This design was run with modified .lib files in place of the original ASAP7 PDK's. Gate delays, capacitances and power were changed (see the excerpt below), so these are not the results of the original ASAP7. The PDK's .lef, .gds and wire RC files are unchanged.

<file path="config.mk">
export PLATFORM = asap7
export DESIGN_NAME = lieat_idu_ibuf_flat
export DESIGN_NICKNAME = d
export VERILOG_FILES = /design/src/rtl/lieat_idu_ibuf_if.sv /design/src/rtl/lieat_idu_ibuf.sv /design/src/flat_wrapper.sv
export SDC_FILE = /design/constraint.sdc
export NUM_CORES = 1
export LEC_CHECK = 0
export BC_NLDM_LIB_FILES = /design/modified/asap7sc7p5t_AO_RVT_FF_nldm_211120.lib /design/modified/asap7sc7p5t_INVBUF_RVT_FF_nldm_220122.lib /design/modified/asap7sc7p5t_OA_RVT_FF_nldm_211120.lib /design/modified/asap7sc7p5t_SIMPLE_RVT_FF_nldm_211120.lib /design/modified/asap7sc7p5t_SEQ_RVT_FF_nldm_220123.lib
export BUFFER_PORTS_ARGS = -buffer_cell BUFx4_ASAP7_75t_R
export CORE_MARGIN = 3
export CORE_UTILIZATION = 40
export CORNER = BC
export DETAILED_ROUTE_END_ITERATION = 10
export SKIP_LAST_GASP = 1
export SYNTH_ARGS = -nofsm -noshare
export SYNTH_HDL_FRONTEND = slang
export SYNTH_SLANG_ARGS = --single-unit
</file>
<file path="constraint.sdc">
# times in ps, capacitances in fF
create_clock -name clock -period 455 [get_ports clock]
set_clock_uncertainty 15 [all_clocks]
set_input_delay 68.25 -clock clock [delete_from_list [all_inputs] [get_ports clock]]
set_output_delay 68.25 -clock clock [all_outputs]
set_load 10 [all_outputs]
</file>
<file path="src/rtl/lieat_idu_ibuf_if.sv">
// Fetch-side and decode-side valid/ready handshake bundle of the lieat instruction buffer.
// The buffer itself uses the slave view; the fetch/decode environment uses master.
interface lieat_idu_ibuf_if #(
    parameter int XLEN = 32,
    parameter int PC_W = XLEN
);
    logic            if_valid;
    logic            if_ready;
    logic [PC_W-1:0] if_pc;
    logic [XLEN-1:0] if_inst;
    logic            if_prdt_taken;
    logic            if_err;

    logic            id_valid;
    logic            id_ready;
    logic [PC_W-1:0] id_pc;
    logic [XLEN-1:0] id_inst;
    logic            id_prdt_taken;
    logic            id_err;

    modport slave (
        input  if_valid, if_pc, if_inst, if_prdt_taken, if_err, id_ready,
        output if_ready, id_valid, id_pc, id_inst, id_prdt_taken, id_err
    );

    modport master (
        output if_valid, if_pc, if_inst, if_prdt_taken, if_err, id_ready,
        input  if_ready, id_valid, id_pc, id_inst, id_prdt_taken, id_err
    );
endinterface

</file>
<file path="src/rtl/lieat_idu_ibuf.sv">
// Instruction buffer between IFU fetch and the lieat decoder: circular queue of
// {pc, inst, prdt_taken, err} with wrap-bit pointers, optional empty bypass and flush.
module lieat_idu_ibuf #(
    parameter int DEPTH  = 4,
    parameter int XLEN   = 32,
    parameter int PC_W   = XLEN,
    parameter int BYPASS = 1,
    parameter int CNT_W  = $clog2(DEPTH) + 1
) (
    input  logic             clock,
    input  logic             reset,
    input  logic             flush,
    lieat_idu_ibuf_if.slave  ibus,
    output logic [CNT_W-1:0] ibuf_cnt
);
    localparam int IDX_W = $clog2(DEPTH);

    logic [PC_W-1:0]  pc_mem    [DEPTH];
    logic [XLEN-1:0]  inst_mem  [DEPTH];
    logic             taken_mem [DEPTH];
    logic             err_mem   [DEPTH];

    logic [CNT_W-1:0] wr_ptr;
    logic [CNT_W-1:0] rd_ptr;
    logic [IDX_W-1:0] wr_idx;
    logic [IDX_W-1:0] rd_idx;
    logic             empty;
    logic             full;
    logic             bypass_path;
    logic             push;
    logic             pop;

    assign wr_idx      = wr_ptr[IDX_W-1:0];
    assign rd_idx      = rd_ptr[IDX_W-1:0];
    assign empty       = (wr_ptr == rd_ptr);
    assign full        = (wr_ptr[CNT_W-1] != rd_ptr[CNT_W-1]) && (wr_idx == rd_idx);
    assign bypass_path = (BYPASS != 0) && empty;
    assign ibuf_cnt    = wr_ptr - rd_ptr;

    // if_ready deliberately ignores id_ready so a full buffer never depends on decode timing.
    assign ibus.if_ready = ~full & ~flush;

    // A bypassed word that decode takes in the same cycle must not also be stored.
    assign push = ibus.if_valid & ibus.if_ready & ~(bypass_path & ibus.id_ready);
    assign pop  = ibus.id_valid & ibus.id_ready & ~empty;

    always_comb begin
        ibus.id_valid      = 1'b0;
        ibus.id_pc         = pc_mem[rd_idx];
        ibus.id_inst       = inst_mem[rd_idx];
        ibus.id_prdt_taken = taken_mem[rd_idx];
        ibus.id_err        = err_mem[rd_idx];
        if (!empty) begin
            ibus.id_valid = ~flush;
        end else if (bypass_path) begin
            ibus.id_valid      = ibus.if_valid & ~flush;
            ibus.id_pc         = ibus.if_pc;
            ibus.id_inst       = ibus.if_inst;
            ibus.id_prdt_taken = ibus.if_prdt_taken;
            ibus.id_err        = ibus.if_err;
        end
    end

    always_ff @(posedge clock or posedge reset) begin
        if (reset) begin
            wr_ptr <= '0;
            rd_ptr <= '0;
        end else if (flush) begin
            wr_ptr <= '0;
            rd_ptr <= '0;
        end else begin
            if (push) wr_ptr <= wr_ptr + CNT_W'(1);
            if (pop)  rd_ptr <= rd_ptr + CNT_W'(1);
        end
    end

    // Payload storage carries no reset; only the pointers decide what is valid.
    always_ff @(posedge clock) begin
        if (push) begin
            pc_mem[wr_idx]    <= ibus.if_pc;
            inst_mem[wr_idx]  <= ibus.if_inst;
            taken_mem[wr_idx] <= ibus.if_prdt_taken;
            err_mem[wr_idx]   <= ibus.if_err;
        end
    end
endmodule

</file>
<file path="src/flat_wrapper.sv">
// flat-port wrapper written by rule: the top's interface ports become plain ports
module lieat_idu_ibuf_flat 
#(
    parameter int DEPTH  = 4,
    parameter int XLEN   = 32,
    parameter int PC_W   = XLEN,
    parameter int BYPASS = 1,
    parameter int CNT_W  = $clog2(DEPTH) + 1
)
  (clock, reset, flush, ibuf_cnt, ibus_if_valid, ibus_if_pc, ibus_if_inst, ibus_if_prdt_taken, ibus_if_err, ibus_id_ready, ibus_if_ready, ibus_id_valid, ibus_id_pc, ibus_id_inst, ibus_id_prdt_taken, ibus_id_err);
  lieat_idu_ibuf_if #(.XLEN(XLEN), .PC_W(PC_W)) ibus_i ();
  input  logic clock;
  input  logic reset;
  input  logic flush;
  output logic [CNT_W-1:0] ibuf_cnt;
  input wire logic [$bits(ibus_i.if_valid)-1:0] ibus_if_valid;
  input wire logic [$bits(ibus_i.if_pc)-1:0] ibus_if_pc;
  input wire logic [$bits(ibus_i.if_inst)-1:0] ibus_if_inst;
  input wire logic [$bits(ibus_i.if_prdt_taken)-1:0] ibus_if_prdt_taken;
  input wire logic [$bits(ibus_i.if_err)-1:0] ibus_if_err;
  input wire logic [$bits(ibus_i.id_ready)-1:0] ibus_id_ready;
  output wire logic [$bits(ibus_i.if_ready)-1:0] ibus_if_ready;
  output wire logic [$bits(ibus_i.id_valid)-1:0] ibus_id_valid;
  output wire logic [$bits(ibus_i.id_pc)-1:0] ibus_id_pc;
  output wire logic [$bits(ibus_i.id_inst)-1:0] ibus_id_inst;
  output wire logic [$bits(ibus_i.id_prdt_taken)-1:0] ibus_id_prdt_taken;
  output wire logic [$bits(ibus_i.id_err)-1:0] ibus_id_err;
  assign ibus_i.if_valid = ibus_if_valid;
  assign ibus_i.if_pc = ibus_if_pc;
  assign ibus_i.if_inst = ibus_if_inst;
  assign ibus_i.if_prdt_taken = ibus_if_prdt_taken;
  assign ibus_i.if_err = ibus_if_err;
  assign ibus_i.id_ready = ibus_id_ready;
  assign ibus_if_ready = ibus_i.if_ready;
  assign ibus_id_valid = ibus_i.id_valid;
  assign ibus_id_pc = ibus_i.id_pc;
  assign ibus_id_inst = ibus_i.id_inst;
  assign ibus_id_prdt_taken = ibus_i.id_prdt_taken;
  assign ibus_id_err = ibus_i.id_err;
  lieat_idu_ibuf #(.DEPTH(DEPTH), .XLEN(XLEN), .PC_W(PC_W), .BYPASS(BYPASS), .CNT_W(CNT_W)) u_core (.clock(clock), .reset(reset), .flush(flush), .ibus(ibus_i), .ibuf_cnt(ibuf_cnt));
endmodule
</file>
<file path="asap7_excerpts/config.mk">
# Excerpt of asap7/config.mk
# The design's config.mk overrides what is set with ?=.
export DONT_USE_CELLS          = *x1p*_ASAP7* *xp*_ASAP7*
export DONT_USE_CELLS          += SDF* ICG*
export IO_PLACER_H             ?= M4
export IO_PLACER_V             ?= M5
export MIN_ROUTING_LAYER       ?= M2
export MIN_CLK_ROUTING_LAYER   ?= M4
export MAX_ROUTING_LAYER       ?= M7
</file>
<file path="asap7_excerpts/tech.lef">
# Excerpt of asap7/lef/asap7_tech_1x_201209.lef
LAYER M1
  TYPE ROUTING ;
  DIRECTION VERTICAL ;
  PITCH 0.036 ;
  WIDTH 0.018 ;
END M1
LAYER M2
  TYPE ROUTING ;
  DIRECTION HORIZONTAL ;
  WIDTH 0.018 ;
  PITCH 0.045 0.036 ;
END M2
LAYER M3
  TYPE ROUTING ;
  DIRECTION VERTICAL ;
  PITCH 0.036 ;
  WIDTH 0.018 ;
END M3
LAYER M4
  TYPE ROUTING ;
  DIRECTION HORIZONTAL ;
  PITCH 0.048 ;
  WIDTH 0.024 ;
END M4
LAYER M5
  TYPE ROUTING ;
  DIRECTION VERTICAL ;
  PITCH 0.048 ;
  WIDTH 0.024 ;
END M5
LAYER M6
  TYPE ROUTING ;
  DIRECTION HORIZONTAL ;
  PITCH 0.064 ;
  WIDTH 0.032 ;
END M6
LAYER M7
  TYPE ROUTING ;
  DIRECTION VERTICAL ;
  PITCH 0.064 ;
  WIDTH 0.032 ;
  TYPE ROUTING ;
  DIRECTION VERTICAL ;
END M7
# Excerpt of asap7/lef/asap7sc7p5t_28_R_1x_220121a.lef
SITE asap7sc7p5t
  CLASS CORE ;
  SIZE 0.054 BY 0.270 ;
END asap7sc7p5t
</file>
<file path="asap7_excerpts/setRC.tcl">
# Excerpt of asap7/setRC.tcl
# Resistance in kohm and capacitance in fF, per um of wire. Final timing uses extracted values instead.
set_layer_rc -layer M2 -resistance 4.62311E-02 -capacitance 1.84542E-01
set_layer_rc -layer M3 -resistance 3.63251E-02 -capacitance 1.53955E-01
set_layer_rc -layer M4 -resistance 2.03083E-02 -capacitance 1.89434E-01
set_layer_rc -layer M5 -resistance 1.93005E-02 -capacitance 1.71593E-01
set_layer_rc -layer M6 -resistance 1.18619E-02 -capacitance 1.76146E-01
set_layer_rc -layer M7 -resistance 1.25311E-02 -capacitance 1.47030E-01
set_wire_rc -signal -resistance 3.23151E-02 -capacitance 1.73323E-01
set_wire_rc -clock -resistance 5.13971E-02 -capacitance 1.44549E-01
</file>
<file path="asap7_excerpts/modified/cells.lib">
/* Modified .lib (not the original ASAP7 values) */
/* An excerpt, not the whole library; the values are the modified ones that the flow read. It holds,
   for a selection of cell families, the type with the most instances after synthesis (run 1). Some
   cells of the worst setup path after layout (run 1) are included. Delay tables are given for some
   arcs of that path, cut to the rows and columns near its slews and loads. Of an arc's conditions,
   only those that set its delay on the path are kept. The other tables are samples, cut to their
   first index points. All files have the units and conditions of the first. Everything else is left
   out. */
/* /design/modified/asap7sc7p5t_AO_RVT_FF_nldm_211120.lib (modified) */
library (asap7sc7p5t_AO_RVT_FF_nldm_211120) {
  delay_model : table_lookup;
  capacitive_load_unit (1,ff);
  leakage_power_unit : "1pW";
  time_unit : "1ps";
  voltage_unit : "1V";
  nom_voltage : 0.77;
  lu_table_template (delay_template_7x7_x1) {
    variable_1 : input_net_transition;
    variable_2 : total_output_net_capacitance;
  }
  cell (AO21x1_ASAP7_75t_R) {
    area : 0.08748;
    leakage_power () {
      value : 119.742;
    }
    pin (Y) {
      direction : output;
      function : "(A1 * A2) + (B)";
      timing () {
        related_pin : "A1";
        timing_sense : positive_unate;
        timing_type : combinational;
        cell_rise (delay_template_7x7_x1) {
          index_1 ("5, 10");
          index_2 ("0.72, 1.44");
          values ( \
            "13.9052, 16.4704", \
            "14.8953, 17.4647" \
          );
        }
      }
    }
    pin (A1) {
      direction : input;
      capacitance : 0.558007;
    }
    pin (A2) {
      direction : input;
      capacitance : 0.570756;
    }
    pin (B) {
      direction : input;
      capacitance : 0.571017;
    }
  }
}
/* /design/modified/asap7sc7p5t_INVBUF_RVT_FF_nldm_220122.lib (modified) */
library (asap7sc7p5t_INVBUF_RVT_FF_nldm_211120) {
  lu_table_template (delay_template_7x7_x1) {
    variable_1 : input_net_transition;
    variable_2 : total_output_net_capacitance;
  }
  cell (BUFx2_ASAP7_75t_R) {
    area : 0.0729;
    leakage_power () {
      value : 98.2858;
    }
    pin (Y) {
      direction : output;
      function : "A";
    }
    pin (A) {
      direction : input;
      capacitance : 0.450093;
    }
  }
  cell (BUFx6f_ASAP7_75t_R) {
    area : 0.1458;
    pin (Y) {
      direction : output;
      function : "A";
      timing () {
        related_pin : "A";
        timing_sense : positive_unate;
        timing_type : combinational;
        cell_fall (delay_template_7x7_x1) {
          index_1 ("80, 160");
          index_2 ("92.16, 184.32");
          values ( \
            "58.8966, 91.9155", \
            "67.3526, 100.374" \
          );
        }
      }
    }
    pin (A) {
      direction : input;
      capacitance : 1.03986;
    }
  }
  cell (INVx1_ASAP7_75t_R) {
    area : 0.04374;
    leakage_power () {
      value : 37.5086;
    }
    pin (Y) {
      direction : output;
      function : "!A";
      timing () {
        related_pin : "A";
        timing_sense : negative_unate;
        timing_type : combinational;
        cell_rise (delay_template_7x7_x1) {
          index_1 ("5, 10, 20");
          index_2 ("0.72, 1.44, 2.88");
          values ( \
            "6.58952, 9.09509, 14.0014", \
            "8.46473, 11.2287, 16.1129", \
            "11.1185, 14.7899, 20.5751" \
          );
        }
      }
    }
    pin (A) {
      direction : input;
      capacitance : 0.533298;
    }
  }
}
/* /design/modified/asap7sc7p5t_OA_RVT_FF_nldm_211120.lib (modified) */
library (asap7sc7p5t_OA_RVT_FF_nldm_211120) {
  lu_table_template (delay_template_7x7_x1) {
    variable_1 : input_net_transition;
    variable_2 : total_output_net_capacitance;
  }
  power_lut_template (power_template_7x7_x1) {
    variable_1 : input_transition_time;
    variable_2 : total_output_net_capacitance;
  }
  cell (OA211x2_ASAP7_75t_R) {
    area : 0.11664;
    pin (Y) {
      direction : output;
      function : "(A1 * B * C) + (A2 * B * C)";
      timing () {
        related_pin : "B";
        timing_sense : positive_unate;
        timing_type : combinational;
        when : "(A1 * !A2 * C)";
        cell_fall (delay_template_7x7_x1) {
          index_1 ("10, 20, 40");
          index_2 ("11.52, 23.04, 46.08, 92.16");
          values ( \
            "49.2947, 65.8069, 97.4615, 160.274", \
            "53.0708, 69.5788, 101.243, 164.002", \
            "61.0411, 77.5564, 109.374, 172.026" \
          );
        }
      }
    }
    pin (A1) {
      direction : input;
      capacitance : 0.497873;
    }
    pin (A2) {
      direction : input;
      capacitance : 0.524785;
    }
    pin (B) {
      direction : input;
      capacitance : 0.402056;
    }
    pin (C) {
      direction : input;
      capacitance : 0.41148;
    }
  }
  cell (OA21x2_ASAP7_75t_R) {
    area : 0.10206;
    leakage_power () {
      value : 197.716;
    }
    pin (Y) {
      direction : output;
      function : "(A1 * B) + (A2 * B)";
      timing () {
        related_pin : "B";
        timing_sense : positive_unate;
        timing_type : combinational;
        when : "(A1 * A2)";
        cell_fall (delay_template_7x7_x1) {
          index_1 ("10, 20, 40");
          index_2 ("1.44, 2.88");
          values ( \
            "16.5382, 18.9462", \
            "20.1155, 22.5671", \
            "25.4532, 28.0114" \
          );
        }
      }
      internal_power () {
        related_pin : "B";
        when : "(!A1 * A2)";
        rise_power (power_template_7x7_x1) {
          index_1 ("5, 10, 20");
          index_2 ("1.44, 2.88, 5.76");
          values ( \
            "0.117183, 0.122606, 0.128649", \
            "0.113999, 0.119062, 0.125426", \
            "0.111432, 0.115055, 0.117287" \
          );
        }
      }
    }
    pin (A1) {
      direction : input;
      capacitance : 0.568888;
    }
    pin (A2) {
      direction : input;
      capacitance : 0.596611;
    }
    pin (B) {
      direction : input;
      capacitance : 0.585415;
    }
  }
}
/* /design/modified/asap7sc7p5t_SIMPLE_RVT_FF_nldm_211120.lib (modified) */
library (asap7sc7p5t_SIMPLE_RVT_FF_nldm_250407) {
  lu_table_template (delay_template_7x7) {
    variable_1 : input_net_transition;
    variable_2 : total_output_net_capacitance;
  }
  power_lut_template (power_template_7x7) {
    variable_1 : input_transition_time;
    variable_2 : total_output_net_capacitance;
  }
  cell (AND3x1_ASAP7_75t_R) {
    area : 0.08748;
    cell_leakage_power : 53.5203;
    leakage_power () {
      value : 53.5203;
    }
    pin (Y) {
      direction : output;
      function : "(A * B * C)";
      timing () {
        related_pin : "A";
        timing_sense : positive_unate;
        timing_type : combinational;
        cell_rise (delay_template_7x7) {
          index_1 ("5, 10, 20");
          index_2 ("0.72, 1.44, 2.88");
          values ( \
            "14.7516, 17.1492, 21.2431", \
            "15.9277, 18.3119, 22.3994", \
            "18.2589, 20.6556, 24.756" \
          );
        }
      }
    }
    pin (A) {
      direction : input;
      capacitance : 0.555324;
    }
    pin (B) {
      direction : input;
      capacitance : 0.52058;
    }
    pin (C) {
      direction : input;
      capacitance : 0.548604;
    }
  }
  cell (FAx1_ASAP7_75t_R) {
    area : 0.20412;
    cell_leakage_power : 168.699;
    leakage_power () {
      value : 168.699;
    }
    pin (CON) {
      direction : output;
      function : "(!A * !B) + (!A * !CI) + (!B * !CI)";
      timing () {
        related_pin : "A";
        timing_sense : negative_unate;
        timing_type : combinational;
        cell_rise (delay_template_7x7) {
          index_1 ("5, 10, 20");
          index_2 ("0.72, 1.44, 2.88");
          values ( \
            "15.8721, 20.1434, 28.5921", \
            "17.4025, 21.6881, 30.1618", \
            "20.2019, 24.4873, 32.9824" \
          );
        }
      }
    }
    pin (SN) {
      direction : output;
      function : "(A * B * !CI) + (A * !B * CI) + (!A * B * CI) + (!A * !B * !CI)";
    }
    pin (A) {
      direction : input;
      capacitance : 1.57333;
    }
    pin (B) {
      direction : input;
      capacitance : 1.72632;
    }
    pin (CI) {
      direction : input;
      capacitance : 1.27149;
    }
  }
  cell (NAND2x1_ASAP7_75t_R) {
    area : 0.08748;
    cell_leakage_power : 87.6274;
    leakage_power () {
      value : 87.6274;
    }
    pin (Y) {
      direction : output;
      function : "(!A) + (!B)";
      timing () {
        related_pin : "A";
        timing_sense : negative_unate;
        timing_type : combinational;
        cell_rise (delay_template_7x7) {
          index_1 ("5, 10");
          index_2 ("0.72, 1.44");
          values ( \
            "5.42846, 6.83004", \
            "6.57579, 7.98574" \
          );
        }
      }
    }
    pin (A) {
      direction : input;
      capacitance : 1.07898;
    }
    pin (B) {
      direction : input;
      capacitance : 1.08055;
    }
  }
  cell (NOR2x1_ASAP7_75t_R) {
    area : 0.08748;
    cell_leakage_power : 74.7728;
    leakage_power () {
      value : 74.7728;
    }
    pin (Y) {
      direction : output;
      function : "(!A * !B)";
      timing () {
        related_pin : "A";
        timing_sense : negative_unate;
        timing_type : combinational;
        cell_rise (delay_template_7x7) {
          index_1 ("5, 10");
          index_2 ("0.72, 1.44");
          values ( \
            "5.90341, 7.54702", \
            "6.96379, 8.65986" \
          );
        }
      }
    }
    pin (A) {
      direction : input;
      capacitance : 1.01318;
    }
    pin (B) {
      direction : input;
      capacitance : 1.0269;
    }
  }
  cell (OR3x1_ASAP7_75t_R) {
    area : 0.08748;
    cell_leakage_power : 64.798;
    leakage_power () {
      value : 64.798;
    }
    pin (Y) {
      direction : output;
      function : "(A) + (B) + (C)";
      timing () {
        related_pin : "B";
        timing_sense : positive_unate;
        timing_type : combinational;
        cell_fall (delay_template_7x7) {
          index_1 ("160, 320");
          index_2 ("0.72, 1.44");
          values ( \
            "49.2422, 52.8493", \
            "66.8471, 70.8494" \
          );
        }
      }
      internal_power () {
        related_pin : "C";
        rise_power (power_template_7x7) {
          index_1 ("5, 10");
          index_2 ("0.72, 1.44, 2.88");
          values ( \
            "0.31097, 0.321147, 0.329499", \
            "0.303229, 0.311321, 0.320905" \
          );
        }
      }
    }
    pin (A) {
      direction : input;
      capacitance : 0.660232;
    }
    pin (B) {
      direction : input;
      capacitance : 0.619319;
    }
    pin (C) {
      direction : input;
      capacitance : 0.652731;
    }
  }
  cell (TIEHIx1_ASAP7_75t_R) {
    area : 0.04374;
    cell_leakage_power : 1.26268;
    leakage_power () {
      value : 1.26268;
    }
    pin (H) {
      direction : output;
      function : "1";
    }
  }
  cell (XNOR2x1_ASAP7_75t_R) {
    area : 0.17496;
    cell_leakage_power : 160.738;
    leakage_power () {
      value : 160.738;
    }
    pin (Y) {
      direction : output;
      function : "(A * B) + (!A * !B)";
      timing () {
        related_pin : "B";
        timing_sense : positive_unate;
        timing_type : combinational;
        when : "A";
        cell_fall (delay_template_7x7) {
          index_1 ("80, 160, 320");
          index_2 ("0.72, 1.44");
          values ( \
            "26.2331, 28.0062", \
            "34.0613, 35.9925", \
            "45.3499, 47.517" \
          );
        }
      }
    }
    pin (A) {
      direction : input;
      capacitance : 1.71484;
    }
    pin (B) {
      direction : input;
      capacitance : 1.73322;
    }
  }
}
/* /design/modified/asap7sc7p5t_SEQ_RVT_FF_nldm_220123.lib (modified) */
library (asap7sc7p5t_SEQ_RVT_FF_nldm_220123) {
  lu_table_template (delay_template_7x7) {
    variable_1 : input_net_transition;
    variable_2 : total_output_net_capacitance;
  }
  power_lut_template (passive_power_template_7x1) {
    variable_1 : input_transition_time;
  }
  cell (DFFASRHQNx1_ASAP7_75t_R) {
    area : 0.37908;
    pin (QN) {
      direction : output;
      function : "IQN";
      timing () {
        related_pin : "CLK";
        timing_sense : non_unate;
        timing_type : rising_edge;
        cell_fall (delay_template_7x7) {
          index_1 ("10, 20");
          index_2 ("11.52, 23.04");
          values ( \
            "55.8297, 76.8884", \
            "57.9595, 79.0142" \
          );
        }
      }
    }
    pin (CLK) {
      direction : input;
      capacitance : 0.457868;
    }
    pin (D) {
      direction : input;
      capacitance : 0.56732;
    }
    pin (RESETN) {
      direction : input;
      capacitance : 0.730647;
    }
    pin (SETN) {
      direction : input;
      capacitance : 1.05966;
    }
    ff (IQN,IQNN) {
      clear : "!SETN";
      clocked_on : "CLK";
      next_state : "!D";
      preset : "!RESETN";
    }
  }
  cell (DFFHQNx1_ASAP7_75t_R) {
    area : 0.2916;
    leakage_power () {
      value : 153.712;
    }
    pin (QN) {
      direction : output;
      function : "IQN";
    }
    pin (CLK) {
      direction : input;
      capacitance : 0.475029;
      internal_power () {
        when : "(!D * !QN)";
        fall_power (passive_power_template_7x1) {
          index_1 ("5, 10");
          values ( \
            "0.489058, 0.485111" \
          );
        }
      }
    }
    pin (D) {
      direction : input;
      capacitance : 0.565429;
    }
    ff (IQN,IQNN) {
      clocked_on : "CLK";
      next_state : "!D";
    }
  }
}
</file>
# results with the modified .lib
### Cells and area after synthesis (run 1), for the excerpt's cell types

Instances and area
* INVx1: number 271, area of all instances 11.854 µm²
* OR3x1: number 270, area of all instances 23.620 µm²
* OA21x2: number 265, area of all instances 27.046 µm²
* DFFHQNx1: number 264, area of all instances 76.982 µm²
* OA211x2: number 134, area of all instances 15.630 µm²
* NAND2x1: number 134, area of all instances 11.722 µm²
* BUFx2: number 115, area of all instances 8.384 µm²
* AND3x1: number 70, area of all instances 6.124 µm²
* AO21x1: number 68, area of all instances 5.949 µm²
* DFFASRHQNx1: number 6, area of all instances 2.274 µm²
* BUFx6f: number 4, area of all instances 0.583 µm²
* NOR2x1: number 3, area of all instances 0.262 µm²
* XNOR2x1: number 2, area of all instances 0.350 µm²
* FAx1: number 1, area of all instances 0.204 µm²
* TIEHIx1: number 1, area of all instances 0.044 µm²
* types not in the excerpt (15): number 48, area of all instances 5.322 µm²
* total: number 1656, area of all instances 196.349 µm²

### Slew, load and delay along the final worst setup path (run 1)

Extracted parasitics: loads include the wires, and delays are computed at the effective capacitance, not at the whole load.

* path kind: reg2reg
* clock arrival at the launching flip-flop: 56.4 ps

Arcs
* DFFASRHQNx1: arc CLK -> QN, transitions rise -> fall, wire delay to the input 0.0 ps, input slew 11.8 ps, output load 20.69 fF, arc delay 71.2 ps
* XNOR2x1: arc B -> Y, transitions fall -> fall, wire delay to the input 1.1 ps, input slew 90.6 ps, output load 1.00 fF, arc delay 28.0 ps
* OA211x2: arc B -> Y, transitions fall -> fall, wire delay to the input 0.1 ps, input slew 19.8 ps, output load 23.85 fF, arc delay 67.5 ps
* BUFx6f: arc A -> Y, transitions fall -> fall, wire delay to the input 4.1 ps, input slew 83.8 ps, output load 94.73 fF, arc delay 32.0 ps
* OR3x1: arc B -> Y, transitions fall -> fall, wire delay to the input 129.3 ps, input slew 406.8 ps, output load 0.66 fF, arc delay 76.0 ps
* OA21x2: arc B -> Y, transitions fall -> fall, wire delay to the input 0.0 ps, input slew 17.2 ps, output load 0.65 fF, arc delay 17.8 ps

* arrival: 483.6 ps
* required time: 491.0 ps
* slack: 7.4 ps

# results with the modified .lib
==> run metrics, run 1 <==
status finished, violations left; failing checks max-slew violations; Syn Inst Count about 1.7k; core footprint slightly below 500 µm²; first-pass GRT wire length about 7600 µm; fin crit share between 90% and 100%; CP required 491 ps; largest net degree at the start of global routing roughly 120; Post-CTS Setup Bufs 0; cell family with most CP delay compound AO/OA/AOI/OAI gates; die height ~28 µm; RSZ-0062 raised after global routing no; Clock Latency Late Sink 57 ps; Top FF cell, synth DFFHQNx1; Async S/R FF share, synth under 10%; fraction of layout cells with a size suffix above 1 about 36%; PortBufs roughly 140; post-cts resize count 0; hold path depth 2; CTS root buf BUFx8; Max Freq ~2.2 GHz; Inserted Clock Buffers 18; n_diodes 0; Slew @ Worst Pin just over 400 ps; final setup TNS 0 ps; count leader, synth INVx1; vias in the first global route roughly 13k; Clk pin slew, worst setup/hold paths around 12 ps; Pins Over Slew Limit 73; post-cts hold buffer count 0; FF-to-FF Start u_core.rd_ptr[1]; P_leak 158 nW; # DRC 0; # fillers 2471; Longest Clk Path Bufs 3; post-route cell area between 200 and 250 µm²; Synth Register Bits 270; GR peak layer M2; DRT Pass-1 Iters 5; sw frac between 40% and 50%; CP cell instances XNOR2x1 -> OA211x2 -> BUFx6f -> OR3x1 -> OA21x2; drt via density about 7.9; Commonest cells post-synth 271 x INVx1, 270 x OR3x1, 265 x OA21x2, 264 x DFFHQNx1; H-tree depth 1; Mapped Area 196 µm²; Layout area overhead 8.90%; Final Hold Vio Count 0; top cells by area, synth DFFHQNx1 39%, OA21x2 14%, OR3x1 12%; TritonCTS clock tree done; number of distinct library cells after synthesis 30; share of the synthesized area in the top cell type slightly below 40%; Crit. Startpoint u_core.rd_ptr[1]; CP Launch Type register; hold_ws around 12 ps; reg2reg path depth 5; Nets about 1.8k; NetSw about 1.4 mW; Post-Route WL ~5100 µm; sequential fraction of design power 34.5%; Remaining Overflow, GRT 0; I/O pin total between 100 and 150; CP max stage delay 76 ps; P per Cell Area 15400 mW/mm²; CP Class reg -> reg; combinational power share a little under half; Clock Sinks between 200 and 300; HP Start flush; Routed WL per cell between 2 and 3 µm; Final min period between 400 and 500 ps; worst vdd ir roughly 0.0069 V; Worst path depth 5; GRT M3 Usage around 14%; CP max-delay cell OR3x1; GR Util M2 18.1%; full die area between 700 and 800 µm²; Hold Crit Class in -> reg; PnR worst setup slack around 7.4 ps; Final Non-Filler Cells roughly 1.9k; Max-Cap Viols 0; GP Congestion around 0.53; Max-slew headroom -27.3%; Crit. End Element register; Final setup viols 0; placed cell areas roughly 210 µm²; Yosys warnings 1; worst-path fanout max between 100 and 150; vias ~15k; initial core utilization 40.7%; Cell Rows a little over 80; Mean Syn Cell Area roughly 0.12 µm²; CP bufs+invs 1; number of instances in the placed design around 1.8k; Detail Placement HPWL approximately 2900 µm; Worst Path Arrival 484 ps; M4 usage 2.24%; post-synthesis sequential area ratio about two fifths; Total GRT Usage roughly 7.5%; Core Util, Final between 40% and 50%; antenna-violating nets left 0; Clk pwr share between 10% and 20%; placement-stage worst setup slack about 110 ps; Tot Pwr between 3 and 4 mW; internal power approximately 1.9 mW; 1st-iter DRT viols around 300; die width around 28 µm; Yosys top cell by area DFFHQNx1
==> registers in the layout, summed over array words and instances, names as in the netlist <==
register,cells
u_core.err_mem,4
u_core.wr_ptr,3
u_core.rd_ptr,3
u_core.pc_mem,128
u_core.taken_mem,4
u_core.inst_mem,128
==> worst paths after layout <==
kind,end,slack (ps)
worst min register to register,u_core.pc_mem[0][17],28
worst max-delay path,u_core.taken_mem[1],7
worst min-delay path,u_core.wr_ptr[1],12
max in group asynchronous,u_core.wr_ptr[0],398
worst max register to register,u_core.taken_mem[1],7
min in group asynchronous,u_core.wr_ptr[1],17
==> power by group through the flow <==
stage / sequential [mW] / clock (mW) / combinational (mW)
after floorplan: 1.14 / 0 / 1.25
after global placement: 1.15 / 0 / 1.52
after detailed placement: 1.15 / 0 / 1.53
after CTS: 1.14 / 0.637 / 1.53
after global routing: 1.15 / 0.664 / 1.60
final: 1.14 / 0.632 / 1.52
==> cell families after synthesis <==
| group | count (synthesis) | synth area share (%) |
|---|---|---|
| flip-flops | 270 | 40.4 |
| other | 1 | 0.0223 |
| AND/OR/NAND/NOR | 483 | 21.6 |
| XOR/XNOR | 6 | 0.505 |
| adder cells (fa/ha/maj) | 1 | 0.104 |
| buffers and inverters | 422 | 12.2 |
| AO/OA/AOI/OAI | 473 | 25.2 |
==> area by class of cell <==
| cell class | instances | area, µm² | share of cell area (%) |
|---|---|---|---|
| multi-input combinational | 963 | 93.1 | 43.5 |
| sequential | 270 | 79.3 | 37.1 |
| timing repair buffer | 173 | 17.7 | 8.28 |
| inverter | 274 | 12.1 | 5.64 |
| clock buffer | 22 | 5.96 | 2.79 |
| tap | 162 | 4.72 | 2.21 |
| clock inverter | 10 | 0.787 | 0.368 |
| tie | 6 | 0.262 | 0.123 |
==> layout by cell type (no fill, tap or decap), drive strengths merged, types with 2 or more instances in the layout <==
cell type / instances
INV: 284
OR3: 270
OA21: 265
DFFHQN: 264
BUF: 195
OA211: 134
NAND2: 134
AND3: 70
AO21: 69
DFFASRHQN: 6
TIEHI: 6
OR4: 4
XNOR2: 4
NOR2: 3
XOR2: 2
OAI21: 2
==> metal layers <==
metal  routed length [µm]  part of all wire, %  vias up
M7                      0                    0        -
M6                      0                    0        0
M5                    162                  3.1        2
M4                    567                   11      110
M3                   2320                   45      924
M2                   2090                   41     8207
M1                      -                    -     5603
(Power assumes the default switching activity.)
==> run 2: changes to the inputs <==
CORE_MARGIN = 2   (was 3)
# results with the modified .lib
==> run metrics, run 2 (synthesis gave the netlist of run 1 again) <==
P per Cell Area 15400 mW/mm² (about the same); Post-CTS Setup Bufs 0 (unchanged); Core Util, Final 44.1% (-0.18 points); antenna-violating nets left 0 (unchanged); Nets 1771 (-0.39%); PortBufs 141 (unchanged); P_leak 156 nW (-1.2%); full die area 684 µm² (-14%); Clk pin slew, worst setup/hold paths 11 ps (about the same); TritonCTS clock tree done; die width 26.2 µm (-7.1%); # fillers 2469 (-0.081%); Max-slew headroom 31.8% (+59 points); vias in the first global route 13.0k (-1.4%); die height 26.2 µm (-7.1%); Final Hold Vio Count 0 (unchanged); CP Class reg -> out; Total GRT Usage 8.29% (+0.82 points); worst vdd ir 0.00620 V (-10%); fraction of layout cells with a size suffix above 1 35.8% (-0.26 points); FF-to-FF Start u_core.rd_ptr[0]; CP max-delay cell OA211x2; number of instances in the placed design 1841 (-0.38%); n_diodes 0 (unchanged); Top Registers u_core.inst_mem: 128 flops, u_core.pc_mem: 128 flops; cell family with most CP delay compound AO/OA/AOI/OAI gates; DRT Pass-1 Iters 4 (-1); Clock Sinks 270 (unchanged); I/O pin total 142 (unchanged); Crit. End Element output port; Slew @ Worst Pin 218 ps (-189 ps); Layout area overhead 8.45%; highest-count cells in the layout ignoring fill and taps 270 x INVx1, 269 x OR3x1, 265 x OA21x2; Inserted Clock Buffers 18 (unchanged); Final min period 415 ps (-32.9 ps); largest net degree at the start of global routing 105 (-9.5%); Max-Cap Viols 0 (unchanged); fin crit share 91.1% (-7.2 points); post-cts resize count 0 (unchanged); Final setup viols 0 (unchanged); Longest Clk Path Bufs 3 (unchanged); final setup TNS 0 ps (unchanged); Pins Over Slew Limit 0 (-100%); Detail Placement HPWL 2780 µm (-5.8%); core footprint 483 µm² (unchanged); Cell Rows 81 (unchanged); Clock Latency Late Sink 56 ps (about the same); CP max stage delay 68 ps (-8 ps); Remaining Overflow, GRT 0 (unchanged); Final Non-Filler Cells 1873 (-0.37%); CP required 372 ps (-119 ps); CP bufs+invs 2 (+1); first-pass GRT wire length 7380 µm (-3.5%); Worst Path Arrival 331 ps (-152 ps); post-cts hold buffer count 0 (unchanged); GP Congestion 0.533 (+0.17%); H-tree depth 1 (unchanged); # DRC 0 (unchanged); HP Start flush; initial core utilization 40.7% (unchanged); 1st-iter DRT viols 296 (-1.7%); status finished clean; CP Launch Type register; RSZ-0062 raised after global routing no; vias 14.7k (-1.2%); CTS root buf BUFx8; CP cell instances BUFx6f -> OA211x2 -> OR3x1 -> OA21x2 -> BUFx4; commonest non-fill, non-tap cell in the layout INVx1; drt via density 7.83 (-0.85%); Max Freq 2.41 GHz (+7.9%); Post-Route WL 4900 µm (-4.7%); Routed WL per cell 2.62 µm (-4.4%); Crit. Startpoint u_core.rd_ptr[1]; Hold Crit Class in -> reg; worst-path fanout max 89 (-23%)
==> run 2: cell count changes in the layout (fill, tap and decap cells not counted) <==
cell / delta
BUFx3: -3
INVx5: -2
INVx2: +2
INVx3: -2
BUFx4: +1
INVx4: +1
BUFx6f: -4
==> run 2: power breakdown <==
| group | total [mW] | internal [mW] | switching, mW |
|---|---|---|---|
| logic | 1.52 | 0.592 | 0.925 |
| clock network | 0.627 | 0.321 | 0.307 |
| registers | 1.14 | 0.976 | 0.159 |
==> run 2: cell type report <==
cell class	instances	area [µm²]	share of cell area (%)
clock buffers	23	6.07	2.85
clock inverters	9	0.642	0.301
inverters	274	12.1	5.66
multi-input cells	963	93.1	43.7
flip-flops and latches	270	79.3	37.2
well taps	162	4.72	2.22
tie cells	6	0.262	0.123
repair buffers	166	16.9	7.92
==> run 2: stage by stage <==
step	cell area, µm²	power, mW	hold slack, ps	worst slack (ps)
2_1_floorplan	197	2.38	26.4	169
4_1_cts	213	3.29	10.1	73.1
6_report	213	3.28	13.2	40.3
3_3_place_gp	206	2.66	27.3	135
5_1_grt	213	3.40	8.37	56.1
3_5_place_dp	206	2.66	27.1	134
==> run 2: worst reg2reg max path, stage delays in order, from the launching register on <==
cell         delay, ps
DFFASRHQNx1         63
XNOR2x1             28
OA211x2             76
BUFx6f              41
OR3x1              106
OA21x2              16
==> run 2: final timing paths <==
path                                           to  slack (ps)  cells past startpoint
max                                   ibus_id_err          40                      5
min                              u_core.wr_ptr[1]          13                      2
max in group asynchronous        u_core.rd_ptr[2]         397                      2
min in group asynchronous        u_core.wr_ptr[0]          18                      2
min reg2reg                  u_core.pc_mem[0][24]          28                      2
max reg2reg                u_core.inst_mem[2][18]         106                      5
==> run 2: metal layers <==
layer | global-route usage, % | up-vias | wire, µm
M4 | 2.04 | 107 | 427
M6 | 0 | 0 | 0
M3 | 16.1 | 755 | 2260
M1 | - | 5590 | -
M2 | 21.1 | 8213 | 2110
M7 | 0 | - | 0
M5 | 1.09 | 0 | 105
==> run 3: changes to the inputs <==
ABC_AREA = 1   (was not set)
# results with the modified .lib
==> run metrics, run 3 <==
status finished clean; Final Hold Vio Count 0 (unchanged); Top Registers u_core.inst_mem: 128 flops, u_core.pc_mem: 128 flops; Yosys top cell by area DFFHQNx1; commonest non-fill, non-tap cell in the layout NAND2x1; Top FF cell, synth DFFHQNx1; Mean Syn Cell Area 0.120 µm² (+1.4%); Slew @ Worst Pin 222 ps (+4.00 ps); sw frac 54.6% (+12 points); Hold Crit Class in -> reg; count leader, synth NAND2x1; CP cell instances BUFx3 -> XNOR2x2 -> NAND3x2 -> INVx3 -> BUFx3 -> NAND2x1 -> NAND2x1 -> BUFx4; Core Util, Final 43.1% (-1.0 points); Commonest cells post-synth 675 x NAND2x1, 278 x INVx1, 270 x NAND3x1, 264 x DFFHQNx1, 160 x BUFx2; Pins Over Slew Limit 0 (unchanged); placement-stage worst setup slack 122 ps (-11.3 ps); compound-gate portion of the synthesized area 14.1% (-11 points); sequential fraction of design power 26.5% (-8.1 points); GP Congestion 0.531 (-0.39%); TritonCTS clock tree done; fin crit share 82.7% (-8.5 points); # fillers 3017 (+22%); Clk pin slew, worst setup/hold paths 13 ps (+2 ps); area of the multi-input gates 141 µm² (+52%); vias in the first global route 14.2k (+9.6%); xor and xnor area share after synthesis 0.452% (-0.053 points); RSZ-0062 raised after global routing no; Syn Inst Count 2065 (+25%); cell family with most CP delay buffers and inverters; first-pass GRT wire length 8020 µm (+8.8%); Nets 2123 (+20%); Detail Placement HPWL 3280 µm (+18%); # DRC 0 (unchanged); antenna-violating nets left 0 (unchanged); die width 28.9 µm (+11%); P per Cell Area 19100 mW/mm² (+24%); combinational power share 60.7% (+14 points); CP Class reg -> out; Clk pwr share 12.8% (-6.3 points); CTS root buf BUFx8; number of distinct library cells after synthesis 25 (-17%); Post-CTS Setup Bufs 0 (unchanged); fraction of layout cells with a size suffix above 1 11.1% (-25 points); Clock Latency Late Sink 58 ps (+2 ps); Cell Rows 91 (+12%); Worst Path Arrival 293 ps (-38 ps); CP bufs+invs 4 (+2); CP Launch Type register; PortBufs 141 (unchanged); Total GRT Usage 7.42% (-0.87 points); CP max-delay cell XNOR2x2; Inserted Clock Buffers 19 (+1); main combinational cell family by area after synthesis simple AND/OR/NAND/NOR gates; initial core utilization 40.7% (about the same); M4 usage 1.71% (-0.33 points); n_diodes 0 (unchanged); Mapped Area 248 µm² (+26%); Longest Clk Path Bufs 3 (unchanged); Async S/R FF share, synth 2.22% (unchanged); Final setup viols 0 (unchanged); GR peak layer M2; P_leak 190 nW (+21%); PnR worst setup slack 78.8 ps (+38.5 ps); full die area 836 µm² (+22%); Crit. End Element output port; Max-Cap Viols 0 (unchanged); worst-path fanout max 35 (-61%); vias 15.5k (+5.7%); final setup TNS 0 ps (unchanged); Clock Sinks 270 (unchanged); simple-gate share of the synthesized area 41.9% (+20 points); top cells by area, synth DFFHQNx1 31%, NAND2x1 24%, NAND3x1 17%; post-synthesis sequential area ratio 31.9% (-8.5 points); post-synthesis adder-cell area fraction 0.0822% (-0.022 points); Remaining Overflow, GRT 0 (unchanged); Synth Register Bits 270 (unchanged); largest net degree at the start of global routing 86 (-18%); post-cts resize count 0 (unchanged); GR Util M2 17.6% (-3.5 points); I/O pin total 142 (unchanged); post-cts hold buffer count 0 (unchanged); drt via density 6.90 (-12%); internal power 2.28 mW (+20%); DRT Pass-1 Iters 3 (-1); FF+latch area 79.3 µm² (unchanged); Routed WL per cell 2.32 µm (-11%); Post-Route WL 5210 µm (+6.3%); die height 28.9 µm (+11%); Max Freq 2.66 GHz (+10%); CP required 372 ps (about the same); core footprint 610 µm² (+26%); share of the synthesized area in the top cell type 31.0% (-8.2 points); GRT M3 Usage 15.2% (-0.84 points); highest-count cells in the layout ignoring fill and taps 671 x NAND2x1, 274 x INVx1, 270 x NAND3x1; worst vdd ir 0.0102 V (+65%); Yosys warnings 1 (unchanged); Max-slew headroom 30.5% (-1.2 points); NetSw 2.73 mW (+97%); H-tree depth 1 (unchanged); 1st-iter DRT viols 261 (-12%); Layout area overhead 5.81%; CP max stage delay 35 ps (-32 ps); Final min period 376 ps (-38.5 ps)
## run 3: changes by cell type in the layout (fill, tap and decap cells not counted), sizes merged, moves of 132 or more
cell / before / now
OA211: 134 / 0
AOI21: 1 / 133
NAND3: 0 / 271
OA21: 265 / 1
NAND2: 134 / 675
OR3: 270 / 0
## run 3: path summary, 6_finish.rpt
path / from / endpoint / slack [ps] / cells after the start
max: u_core.rd_ptr[1] / ibus_id_inst[11] / 79 / 8
min: ibus_if_pc[4] / u_core.pc_mem[2][4] / 16 / 3
max reg2reg: u_core.rd_ptr[1] / u_core.pc_mem[0][6] / 112 / 9
min reg2reg: u_core.pc_mem[2][13] / u_core.pc_mem[2][13] / 21 / 3
max in group asynchronous: reset / u_core.wr_ptr[0] / 398 / 2
min in group asynchronous: reset / u_core.wr_ptr[1] / 17 / 2
## run 3: worst reg2reg max path: stages (launching register included)
cell	delay (ps)
DFFASRHQNx1	35
BUFx3	29
XNOR2x2	37
NAND3x2	12
BUFx6f	37
NOR2x2	29
NOR2x2	19
BUFx6f	41
NAND3x1	72
NAND2x1	9
## run 3: cell families (layout without fill, tap and decap cells)
logic type	Yosys count	after routing
simple gates	962	962
fa+ha+maj	1	1
other cells	1	6
compound gates	334	334
xor+xnor	7	7
flops	270	270
buf+inv	490	484
## run 3: stage by stage
step	hold slack, ps	power [mW]	instance area, µm²	cells
6_report	16.1	5.01	263	2246
5_1_grt	10.5	5.22	263	2246
4_1_cts	11.2	5.05	263	2246
3_5_place_dp	20.5	4.41	256	2212
3_3_place_gp	20.7	4.39	256	2212
2_1_floorplan	19.7	3.87	249	2070
## run 3: power groups by stage
| stage | clock network, mW | logic [mW] | registers [mW] |
|---|---|---|---|
| after global routing | 0.676 | 3.20 | 1.35 |
| after global placement | 0 | 3.05 | 1.34 |
| after detailed placement | 0 | 3.06 | 1.35 |
| after floorplan | 0 | 2.55 | 1.32 |
| final | 0.640 | 3.04 | 1.33 |
| after CTS | 0.649 | 3.07 | 1.33 |
## run 3: layout make-up
class                   count  share of cell area, %
well taps                 182                   2.02
flip-flops and latches    270                   30.2
repair buffers            171                   6.74
clock inverters            12                  0.350
tie cells                   6                 0.0999
inverters                 279                   4.69
multi-input cells        1304                   53.7
clock buffers              22                   2.27
## run 3: routing by layer
metal | wire length [µm] | vias to the layer above
M1 | - | 6285
M2 | 2210 | 8592
M3 | 2520 | 509
M4 | 329 | 114
M5 | 150 | 0
M6 | 0 | 0
M7 | 0 | -
